==> src/rtl/fifo_pkg.sv <==
`timescale 1ns/1ps
`default_nettype none
// ============================================================================
// Module      : fifo_pkg
// Description : Shared pointer types and Gray/binary conversion helpers for
//               the async FIFO write and read controllers.
// Revision    : 1.0 - initial parametrised release
// ============================================================================
package fifo_pkg;

    // Widest pointer the helpers handle; callers zero-extend into ptr_word_t
    // and cast the result back down to their own pointer width.
    localparam int c_MAX_PTR_W = 32;

    typedef logic [c_MAX_PTR_W-1:0] ptr_word_t;

    function automatic ptr_word_t b2g(input ptr_word_t bin);
        return bin ^ (bin >> 1);
    endfunction

    // Zero-extended inputs convert correctly: the upper zeros stay zero.
    function automatic ptr_word_t g2b(input ptr_word_t gray);
        ptr_word_t bin;
        bin = '0;
        bin[c_MAX_PTR_W-1] = gray[c_MAX_PTR_W-1];
        for (int i = c_MAX_PTR_W - 2; i >= 0; i--) begin
            bin[i] = bin[i+1] ^ gray[i];
        end
        return bin;
    endfunction

endpackage : fifo_pkg
`default_nettype wire

==> src/rtl/fifo_ptr_sync.sv <==
`timescale 1ns/1ps
`default_nettype none
// ============================================================================
// Module      : fifo_ptr_sync
// Description : Multi-stage flop chain bringing a Gray pointer into the local
//               clock domain; shared by the write and read controllers.
// Revision    : 1.0 - initial parametrised release
// ============================================================================
module fifo_ptr_sync #(
    parameter int WIDTH       = 5,
    parameter int SYNC_STAGES = 2
) (
    input  logic             clk,
    input  logic             rst,
    input  logic [WIDTH-1:0] d,
    output logic [WIDTH-1:0] q
);

    logic [WIDTH-1:0] r_chain [SYNC_STAGES];

    always_ff @(posedge clk or posedge rst) begin
        if (rst) begin
            for (int i = 0; i < SYNC_STAGES; i++) begin
                r_chain[i] <= '0;
            end
        end else begin
            r_chain[0] <= d;
            for (int i = 1; i < SYNC_STAGES; i++) begin
                r_chain[i] <= r_chain[i-1];
            end
        end
    end

    assign q = r_chain[SYNC_STAGES-1];

endmodule : fifo_ptr_sync
`default_nettype wire

==> src/rtl/fifo_wr_ctrl.sv <==
`timescale 1ns/1ps
`default_nettype none
// ============================================================================
// Module      : fifo_wr_ctrl
// Description : Async FIFO write-side controller: write pointer, memory
//               address, full / almost-full / occupancy and sticky overflow.
// Revision    : 1.0 - parametrised successor to the fixed-width wptr block
// ============================================================================
module fifo_wr_ctrl
    import fifo_pkg::*;
#(
    parameter int DEPTH        = 16,
    parameter int AW           = $clog2(DEPTH),
    parameter int AFULL_THRESH = DEPTH - 2,
    parameter int SYNC_STAGES  = 2
) (
    input  logic          wclk,
    input  logic          wrst,
    input  logic          wren,
    input  logic          ovf_clr,
    input  logic [AW:0]   rptr_gray,
    output logic          wr_accept,
    output logic [AW-1:0] waddr,
    output logic [AW:0]   wrptr_gray,
    output logic          wr_full,
    output logic          wr_almost_full,
    output logic [AW:0]   wr_count,
    output logic          wr_overflow
);

    localparam int             PTR_W          = AW + 1;
    localparam logic [PTR_W-1:0] c_AFULL_THRESH = PTR_W'(AFULL_THRESH);

    logic [PTR_W-1:0] r_wbin;
    logic [PTR_W-1:0] r_wgray;
    logic [AW-1:0]    r_waddr;
    logic             r_full;
    logic             r_afull;
    logic [PTR_W-1:0] r_count;
    logic             r_ovf;

    logic             w_push;
    logic [PTR_W-1:0] w_wbin_next;
    logic [PTR_W-1:0] w_wgray_next;
    logic [PTR_W-1:0] w_rq;
    logic [PTR_W-1:0] w_rq_bin;
    logic [PTR_W-1:0] w_full_gray;
    logic [PTR_W-1:0] w_count_next;

    fifo_ptr_sync #(
        .WIDTH       (PTR_W),
        .SYNC_STAGES (SYNC_STAGES)
    ) u_rptr_sync (
        .clk (wclk),
        .rst (wrst),
        .d   (rptr_gray),
        .q   (w_rq)
    );

    assign w_push       = wren & ~r_full;
    assign w_wbin_next  = r_wbin + PTR_W'(w_push);
    assign w_wgray_next = PTR_W'(b2g(ptr_word_t'(w_wbin_next)));
    assign w_rq_bin     = PTR_W'(g2b(ptr_word_t'(w_rq)));

    // Full in Gray space: read pointer one lap behind has its top two bits inverted.
    assign w_full_gray  = {~w_rq[AW:AW-1], w_rq[AW-2:0]};
    assign w_count_next = w_wbin_next - w_rq_bin;

    always_ff @(posedge wclk or posedge wrst) begin
        if (wrst) begin
            r_wbin  <= '0;
            r_wgray <= '0;
            r_waddr <= '0;
            r_full  <= 1'b0;
            r_afull <= 1'b0;
            r_count <= '0;
            r_ovf   <= 1'b0;
        end else begin
            r_wbin  <= w_wbin_next;
            r_wgray <= w_wgray_next;
            r_waddr <= w_wbin_next[AW-1:0];
            r_full  <= (w_wgray_next == w_full_gray);
            r_afull <= (w_count_next >= c_AFULL_THRESH);
            r_count <= w_count_next;
            // A rejected write in the same cycle as a clear keeps the flag set.
            r_ovf   <= (wren & r_full) | (r_ovf & ~ovf_clr);
        end
    end

    assign wr_accept      = w_push;
    assign waddr          = r_waddr;
    assign wrptr_gray     = r_wgray;
    assign wr_full        = r_full;
    assign wr_almost_full = r_afull;
    assign wr_count       = r_count;
    assign wr_overflow    = r_ovf;

endmodule : fifo_wr_ctrl
`default_nettype wire

==> config.mk <==
export PLATFORM = asap7
export DESIGN_NAME = fifo_wr_ctrl
export DESIGN_NICKNAME = d
export VERILOG_FILES = /design/src/rtl/fifo_pkg.sv /design/src/rtl/fifo_ptr_sync.sv /design/src/rtl/fifo_wr_ctrl.sv
export SDC_FILE = /design/constraint.sdc
export NUM_CORES = 1
export LEC_CHECK = 0
export ABC_AREA = 1
export BUFFER_PORTS_ARGS = -buffer_cell BUFx2_ASAP7_75t_R
export CORE_AREA = 2 2 10.4 7.3
export CORNER = WC
export DETAILED_ROUTE_END_ITERATION = 10
export DIE_AREA = 0 0 12.4 9.3
export PLACE_DENSITY = 0.71
export SYNTH_ARGS = -nofsm -noshare
export SYNTH_HDL_FRONTEND = slang
export SYNTH_SLANG_ARGS = --single-unit
==> constraint.sdc <==
# times in ps, capacitances in fF
create_clock -name wclk -period 1120 [get_ports wclk]
set_input_delay 56 -clock wclk [delete_from_list [all_inputs] [get_ports wclk]]
set_output_delay 56 -clock wclk [all_outputs]
set_load 1 [all_outputs]
==> results.yml, run 1 <==
sta:
  fin_setup_tns_ps: 0
  finClkSkew_ps: 8.62
  relSlewSlack: 0.440
  fin_crit_ps: 538
  hold_violations: 0
  setup_violations: 0
  rsz0062_at_grt: "false"
  clock.fmax_mhz: 1860
  worst_pin_slew_ps: 179
  drv_slew: 0
  setup_ws_ps: 582
  finalCritPeriodShare: 0.480
route:
  vias: 1186
  wl_m4_microns: 28
  first_pass_iters: 2
  drc: 0
  drt_iter0_drc: 22
  m3_length_microns: 155
  ant_nets: 0
  m2_length_microns: 124
  wl_per_cell_microns: 1.32
  wl_microns: 316
  via_per_inst: 4.96
pwr:
  vdd_drop_max_uv: 1450
  powerDensity_nw_per_um2: 4630
  p_leak_nw: 210
yosys:
  avgSynthCellArea_sq_um: 0.153
  synth_top_area_share: 0.505
  ys_warn_count: 1
  netlist.top_cell.by_area: "DFFASRHQNx1"
  yosys.area_share.simple: 0.151
  synth-adder-area-share: 0.0101
  synth_seq_area_share: 0.505
  ys_ff_latch: 27
  synth_comb_area_leader: "simple AND/OR/NAND/NOR gates"
  synth_xor_area_frac: 0.136
  ys_types: 20
  synthCells: 132
  synth_compound_area_frac: 0.104
  syn_area_sq_um: 20.3
  netlist_top_cells_area: "DFFASRHQNx1, XOR2x2, INVx1"
worst_setup_path:
  start_kind: "register"
  arrival_ps: 588
  path_class: "register to register"
  end_kind: "register"
  crit_path_max_fanout: 4
  cp.required_ps: 1170
finish:
  final_nets: 212
  antennaDiodeCount: 0
  syn_to_final_growth_pct: 27.2
  layout-drive-gt1-share: 0.373
  final_common_cell: "BUFx2"
  mostFrequentLayoutCells: "BUFx2, INVx1, DFFASRHQNx1, TIEHIx1, XOR2x2"
placed_design:
  place_ws_ps: 592
  io_buffers: 26
  gp_congestion: 0.514
  hpwl_microns: 266
clock_tree:
  clock_latency_ps: 76
  clock-sinks: 27
  cts_setup_buffers: 0
  cts_hold_buf: 11
  cts_buffers: 3
  clockRootBuffer: "BUFx2"
  clk_pin_slew_worst_paths_ps: 66
  h-tree-depth: 1
  clock_path_buffers: 2
  cts_resized: 0
  cts_tree: "done"
status:
  run_status: "completed"
grt:
  grt_pass1_vias: 1174
  grt_max_degree: 28
  grt_pass1_wl_microns: 526
  grt_usage: 0.0357
  grt_overflow_total: 0
floorplanning:
  die_x_microns: 12.4
  core_sq_um: 42.7
  rows: 19
  ioPinCount: 27
  initial_utilization: 0.475
  dieArea_sq_um: 115
  die_h_microns: 9.30
hold_path:
  hp-class: "primary input to register"
flow_run:
  maxCapViolations: 0
## report_power, final
part           total [W]  switching, W  internal [W]
sequential     0.0000372    0.00000428     0.0000328
clock          0.0000115    0.00000642    0.00000512
combinational  0.0000705     0.0000354     0.0000350
## critical path, stage by stage (launching register included)
cell,delay [ps]
DFFASRHQNx1,129
XOR2x2,72
NAND2x1,28
AOI21x1,47
OAI21x1,33
AOI21x1,38
FAx1,49
NAND2x1,34
AOI21x1,19
XOR2x2,48
OAI21x1,13
## stage by stage
step                      hold WS [ps]  utilization  cells  power [W]  cell area [sq um]
after floorplan                   37.1            -    158  0.0000954               21.4
after global placement            62.8        0.573    223   0.000108               24.5
after detailed placement          62.9        0.573    223   0.000109               24.5
after CTS                         1.54        0.602    238   0.000121               25.7
after global routing              10.7        0.604    239   0.000125               25.8
final                             19.6        0.604    239   0.000119               25.8
## flip-flops by register name (all words and copies together) (netlist names)
register             flops
u_rptr_sync.q            5
wr_almost_full           1
wr_full                  1
wr_count                 5
wrptr_gray               4
wr_overflow              1
u_rptr_sync.r_chain      5
r_wbin                   2
waddr                    3
## synth_stat cells (all sizes together)
master / number
AO22: 1
OAI21: 10
NAND2: 11
NAND3: 1
OR2: 1
DFFASRHQN: 27
AND2: 4
NOR2: 10
AND3: 1
TIEHI: 1
AND4: 1
XOR2: 17
FA: 1
INV: 39
AOI21: 7
## kinds of logic after synthesis
| kind of cell | after synthesis |
|---|---|
| simple gates | 29 |
| xor+xnor | 17 |
| buf+inv | 39 |
| other cells | 1 |
| flops | 27 |
| fa+ha+maj | 1 |
| compound gates | 18 |
## worst paths after layout
path	startpoint	endpoint	slack [ps]	cells past startpoint
max in group asynchronous	wrst	wr_count[1]$_DFF_PP0_	1035	3
max	u_rptr_sync.q[3]$_DFF_PP0_	wr_almost_full$_DFF_PP0_	582	10
max reg2reg	u_rptr_sync.q[3]$_DFF_PP0_	wr_almost_full$_DFF_PP0_	582	10
min in group asynchronous	wrst	u_rptr_sync.q[0]$_DFF_PP0_	31	3
min reg2reg	u_rptr_sync.r_chain[8]$_DFF_PP0_	u_rptr_sync.q[3]$_DFF_PP0_	65	1
min	rptr_gray[3]	u_rptr_sync.r_chain[8]$_DFF_PP0_	20	3
## final cells by class
cell class | count | area (sq um)
Multi-Input combinational cell | 65 | 8.14
Sequential cell | 27 | 10.2
Tap cell | 38 | 1.11
Tie cell | 27 | 1.18
Clock buffer | 4 | 0.423
Timing Repair Buffer | 39 | 2.84
Fill cell | 227 | 16.9
Inverter | 39 | 1.84
## metal layers
metal,global-route usage,vias to the layer above,share of wire
M5,0.00926,0,0.022
M1,-,483,-
M2,0.0719,643,0.39
M4,0.0191,13,0.089
M3,0.0735,47,0.49
M6,0,0,0
M7,0,-,0
(Power assumes the default switching activity.)
==> run 2: changes to the inputs <==
--- a/config.mk
+++ b/config.mk
@@ -11,7 +11,7 @@
 export CORNER = WC
 export DETAILED_ROUTE_END_ITERATION = 10
 export DIE_AREA = 0 0 12.4 9.3
-export PLACE_DENSITY = 0.71
+export PLACE_DENSITY = 0.74
 export SYNTH_ARGS = -nofsm -noshare
 export SYNTH_HDL_FRONTEND = slang
 export SYNTH_SLANG_ARGS = --single-unit
==> constraint.sdc (replaced) <==
# times in ps, capacitances in fF
create_clock -name wclk -period 487 [get_ports wclk]
set_input_delay 24.35 -clock wclk [delete_from_list [all_inputs] [get_ports wclk]]
set_output_delay 24.35 -clock wclk [all_outputs]
set_load 1 [all_outputs]
==> run 2 against run 1 <==
Compared with the run above:
- largest power group unchanged
- worst setup slack lost 610 ps
- hold slack lost 17 ps
- non-clock buffer count rose by 17
- global-route usage grew 0.36 points
- fmax grew 4.6%
- wire length up 9.2%
- the flow now finishes with violations (setup timing)
==> results.yml, run 2 (synthesized netlist as in run 1, its figures left out) <==
sta:
  worst_pin_slew_ps: 171
  hold_violations: 0
  setup_violations: 2
  finalCritPeriodShare: 1.05
  setup_ws_ps: -26.7
  fin_crit_ps: 514
  finClkSkew_ps: 9.67
  rsz0062_at_grt: "true"
  clock.fmax_mhz: 1950
  drv_slew: 0
  relSlewSlack: 0.467
worst_setup_path:
  path_common_cell: "AOI21x1"
  arrival_ps: 561
  crit_family: "compound AO/OA/AOI/OAI gates"
  max_stage_delay_ps: 126
  cp.required_ps: 535
  start_kind: "register"
  timing.rr.end: "wr_almost_full$_DFF_PP0_"
  rr_startpoint: "u_rptr_sync.q[3]$_DFF_PP0_"
  endpoint: "wr_almost_full$_DFF_PP0_"
  reg2reg_depth: 10
  crit_path_max_fanout: 4
  slowest_stage: "DFFASRHQNx1"
  critical_path_buf_inv_count: 0
  cp_num_cells: 10
  startpoint: "u_rptr_sync.q[3]$_DFF_PP0_"
  path_class: "register to register"
  end_kind: "register"
  cp_cell_sequence: "XOR2x2 > NAND2x2 > AOI21x1 > OAI21x1 > AOI21x1 > FAx1 > NAND2x1 > AOI21x1 > XOR2x2 > OAI21x1"
  reg2reg_slack_ps: -27
clock_tree:
  clk_pin_slew_worst_paths_ps: 69
  clockRootBuffer: "BUFx2"
  h-tree-depth: 1
  clock_latency_ps: 76
  cts_tree: "done"
  clock-sinks: 27
  cts_buffers: 3
  clock_path_buffers: 2
finish:
  final_common_cell: "BUFx2"
  mostFrequentLayoutCells: "BUFx2, INVx1, DFFASRHQNx1, TIEHIx1, XOR2x2"
  layout-drive-gt1-share: 0.431
  fin_cells: 256
  design_area_sq_um: 27.0
  final_nets: 229
  antennaDiodeCount: 0
  syn_to_final_growth_pct: 33.3
pwr:
  p_leak_nw: 227
  power_w: 0.000273
  vdd_drop_max_uv: 3570
  powerDensity_nw_per_um2: 10100
placed_design:
  hpwl_microns: 285
  placed_area_sq_um: 24.9
  io_buffers: 26
  gp_congestion: 0.531
  dp_cells: 228
floorplanning:
  ioPinCount: 27
  die_x_microns: 12.4
  rows: 19
  die_h_microns: 9.30
  core_sq_um: 42.7
  initial_utilization: 0.475
  dieArea_sq_um: 115
grt:
  grt_max_degree: 16
  grt_pass1_vias: 1321
  grt_usage: 0.0393
  grt_pass1_wl_microns: 590
  grt_overflow_total: 0
route:
  ant_nets: 0
  via_per_inst: 4.89
  drt_iter0_drc: 47
  vias: 1251
  drc: 0
  wl_microns: 345
  wl_per_cell_microns: 1.35
  first_pass_iters: 4
flow_run:
  maxCapViolations: 0
hold_path:
  hp-class: "primary input to asynchronous set/reset pin"
status:
  violations: "setup timing"
  run_status: "complete, but fails checks"
run 2: cell types whose count changed in the layout (fill, tap and decap cells not counted), sizes merged:
cell	delta
BUF	+17
run 2: where the power goes:
| part | leakage (nW) | switching [W] | internal (W) | total [W] |
|---|---|---|---|---|
| combinational | 157 | 0.0000835 | 0.0000830 | 0.000167 |
| sequential | 66.7 | 0.00000944 | 0.0000755 | 0.0000850 |
| clock | 3.77 | 0.0000145 | 0.00000655 | 0.0000211 |
run 2: cell type report:
| type | instances | area (sq um) |
|---|---|---|
| timing repair buffer | 56 | 4.08 |
| clock buffer | 4 | 0.292 |
| fill | 200 | 15.7 |
| tap | 38 | 1.11 |
| inverter | 39 | 1.84 |
| multi-input combinational | 65 | 8.25 |
| sequential | 27 | 10.2 |
| tie | 27 | 1.18 |
run 2: worst min-delay path, cell delays in order:
cell   delay, ps
BUFx2         23
BUFx2         26
INVx1         67
run 2: worst min path at each step:
stage	from	end	slack (ps)	depth (start not counted)
after global routing	wrst	wr_count[1]$_DFF_PP0_	7	3
after global placement	rptr_gray[4]	u_rptr_sync.r_chain[9]$_DFF_PP0_	31	1
final	wrst	wr_count[1]$_DFF_PP0_	2	3
after CTS	wrst	wr_count[1]$_DFF_PP0_	5	3
after floorplan	rptr_gray[0]	u_rptr_sync.r_chain[5]$_DFF_PP0_	5	0
after detailed placement	rptr_gray[4]	u_rptr_sync.r_chain[9]$_DFF_PP0_	31	1
run 2: routing by layer:
layer | track usage | routed length [microns]
M2 | 0.0763 | 125
M3 | 0.0841 | 179
M4 | 0.0219 | 34
M5 | 0.00854 | 6
M6 | 0 | 0
M7 | 0 | 0
run 2: stage by stage:
step | hold WS [ps] | worst slack, ps | util | setup TNS (ps)
2_1_floorplan | 5.49 | -4.08 | - | -4.08
3_3_place_gp | 31.2 | -0.238 | 0.583 | -0.238
3_5_place_dp | 31.3 | -19.6 | 0.583 | -34.4
4_1_cts | 5.35 | -25.8 | 0.629 | -48.9
5_1_grt | 6.84 | -41.3 | 0.633 | -82.4
6_report | 2.38 | -26.7 | 0.633 | -51.3
run 2: what timing repair did:
| item | 4_1_cts | 5_1_grt |
|---|---|---|
| endpoints found under the setup margin | 2 | 3 |
| hold buffers | 20 | 0 |
| gates cloned | 0 | 0 |
| gates resized for setup | 1 | 0 |
| pin swaps | 5 | 0 |
| hold endpoints to repair | 18 | 0 |
| setup buffers | 2 | 2 |
==> run 3: changes to the inputs <==
--- a/config.mk
+++ b/config.mk
@@ -5,13 +5,12 @@
 export SDC_FILE = /design/constraint.sdc
 export NUM_CORES = 1
 export LEC_CHECK = 0
-export ABC_AREA = 1
 export BUFFER_PORTS_ARGS = -buffer_cell BUFx2_ASAP7_75t_R
-export CORE_AREA = 2 2 10.4 7.3
+export CORE_AREA = 2 2 10.1 7.1
 export CORNER = WC
 export DETAILED_ROUTE_END_ITERATION = 10
-export DIE_AREA = 0 0 12.4 9.3
-export PLACE_DENSITY = 0.74
+export DIE_AREA = 0 0 12.1 9.1
+export PLACE_DENSITY = 0.76
 export SYNTH_ARGS = -nofsm -noshare
 export SYNTH_HDL_FRONTEND = slang
 export SYNTH_SLANG_ARGS = --single-unit
==> run 3 against run 2 <==
Compared with the run above:
- the run still ends with setup timing unresolved
- global-route usage about the same
- register-to-register slack lost 120 ps
- non-clock buffer count up 16
- clock power barely moved
- power up 1.7%
- via count grew 0.40%
- wire length shrank 2.6%
- core utilization grew 5.4 points
- critical path type unchanged
- critical endpoint unchanged
==> results.yml, run 3 <==
sta:
  worst_pin_slew_ps: 149
  finalCritPeriodShare: 1.29
  relSlewSlack: 0.535
  setup_violations: 4
  fin_crit_ps: 630
  hold_violations: 0
  rsz0062_at_grt: "true"
  finClkSkew_ps: 7.99
  drv_slew: 0
  setup_ws_ps: -143
  fin_setup_tns_ps: -347
  clock.fmax_mhz: 1590
yosys:
  ys_warn_count: 1
  ys_dominant_reg_cell: "DFFASRHQNx1"
  synth.top_cells.by_count: "DFFASRHQNx1, INVx1, XNOR2x2, AND2x2, NOR2x1"
  synth_seq_area_share: 0.535
  synth_top_area_share: 0.535
  ys_ff_latch: 27
  syn_area_sq_um: 19.1
  ys_types: 30
  postSynth.asyncResetShare: 1.00
  synthCells: 114
  avgSynthCellArea_sq_um: 0.168
  netlist.top_cell.by_area: "DFFASRHQNx1"
  netlist_top_cells_area: "DFFASRHQNx1, XNOR2x2, INVx1"
  yosysMostFrequentCell: "DFFASRHQNx1"
worst_setup_path:
  end_kind: "register"
  start_kind: "register"
  arrival_ps: 680
  cp.required_ps: 537
  crit_path_max_fanout: 2
  path_class: "register to register"
route:
  first_pass_iters: 3
  via_per_inst: 4.98
  wl_microns: 336
  drt_iter0_drc: 25
  ant_nets: 0
  drc: 0
  vias: 1256
  wl_per_cell_microns: 1.33
clock_tree:
  h-tree-depth: 1
  cts_tree: "done"
  clock_latency_ps: 75
  cts_resized: 0
  clockRootBuffer: "BUFx2"
  cts_buffers: 3
  clock-sinks: 27
  clock_path_buffers: 2
  clk_pin_slew_worst_paths_ps: 67
finish:
  utilization: 0.687
  antennaDiodeCount: 0
  syn_to_final_growth_pct: 40.4
  final_common_cell: "BUFx2"
  design_area_sq_um: 26.9
  final_nets: 227
  layout-drive-gt1-share: 0.542
  mostFrequentLayoutCells: "BUFx2, DFFASRHQNx1, TIEHIx1, INVx1, XNOR2x2"
grt:
  grt_pass1_vias: 1282
  grt_pass1_wl_microns: 567
  grt_usage: 0.0393
  grt_overflow_total: 0
  grt_max_degree: 17
pwr:
  powerDensity_nw_per_um2: 10300
  power_w: 0.000277
  p_leak_nw: 232
  vdd_drop_max_uv: 2790
floorplanning:
  core_sq_um: 39.1
  ioPinCount: 27
  die_x_microns: 12.1
  initial_utilization: 0.489
  rows: 18
  dieArea_sq_um: 110
  die_h_microns: 9.10
placed_design:
  hpwl_microns: 287
  placed_area_sq_um: 25.0
  gp_congestion: 0.519
  io_buffers: 26
status:
  violations: "setup timing"
  run_status: "complete, but fails checks"
flow_run:
  maxCapViolations: 0
hold_path:
  hp-class: "primary input to register"
run 3: cell count changes in the layout (fill, tap and decap cells not counted), moves of 3 or more:
cell     change
AOI21x1      -6
BUFx2       +16
INVx1        -8
NAND2x1      -5
NAND2x2      -3
NOR2x1       -3
NOR2x2       -3
OA21x2       +3
OAI21x1     -10
XNOR2x2     +14
XOR2x2      -12
run 3: per-layer routing:
layer  track usage  vias up  routed length (microns)
M7               0        -                        0
M2          0.0815      677                      141
M3          0.0793       53                      153
M4          0.0266        8                       36
M1               -      518                        -
M5         0.00314        0                        5
M6               0        0                        0
run 3: cell type report:
class,instances,area [sq um]
fill,200,12.2
sequential,27,10.2
multi-input combinational,57,7.48
timing repair buffer,72,5.25
inverter,29,1.37
tie,27,1.18
tap,36,1.05
clock buffer,4,0.292
run 3: metrics by stage:
stage | std cells | hold WS [ps] | worst slack, ps
after floorplan | 140 | 5.49 | -162
after global placement | 227 | 31.2 | -121
after detailed placement | 227 | 31.3 | -132
after CTS | 252 | 11.8 | -144
after global routing | 252 | 8.47 | -158
final | 252 | 15.1 | -143
run 3: logic make-up (layout without fill, tap and decap cells):
group           after synthesis  count (layout)  share of synthesized area
simple gates                 24              24                      0.124
compound gates               13              13                     0.0976
buf+inv                      29             105                     0.0716
other cells                   1              27                    0.00229
xor+xnor                     18              18                      0.152
fa+ha+maj                     2               2                     0.0175
flops                        27              27                      0.535
run 3: worst paths after layout:
kind	startpoint	endpoint	slack (ps)	depth (start not counted)
setup / recovery	u_rptr_sync.q[3]$_DFF_PP0_	wr_almost_full$_DFF_PP0_	-143	11
hold / removal	rptr_gray[0]	u_rptr_sync.r_chain[5]$_DFF_PP0_	15	4
setup reg to reg	u_rptr_sync.q[3]$_DFF_PP0_	wr_almost_full$_DFF_PP0_	-143	11
hold reg to reg	u_rptr_sync.r_chain[6]$_DFF_PP0_	u_rptr_sync.q[1]$_DFF_PP0_	65	1
max in group asynchronous	wrst	wr_overflow$_DFF_PP0_	321	5
min in group asynchronous	wrst	u_rptr_sync.r_chain[7]$_DFF_PP0_	22	4
run 3: worst max-delay path, cell delays in order (launching register included):
cell and delay [ps]:
DFFASRHQNx1 111, XOR2x2 63, XNOR2x2 57, XOR2x2 53
XNOR2x2 38, NOR2x1 19, FAx1 39, INVx1 28
OR4x1 53, OA211x2 56, XOR2x2 53, AO31x2 35
run 3: what timing repair did:
item / CTS / global route
setup endpoints to repair: 4 / 4
hold buffers: 21 / 0
setup buffers: 1 / 0
hold endpoints to repair: 17 / 0
cloned: 0 / 0
run 3: report_power, final:
| part | total, W | switching, W | internal (W) |
|---|---|---|---|
| clock network | 0.0000209 | 0.0000144 | 0.00000654 |
| registers | 0.0000848 | 0.00000971 | 0.0000750 |
| logic | 0.000172 | 0.0000719 | 0.0000996 |
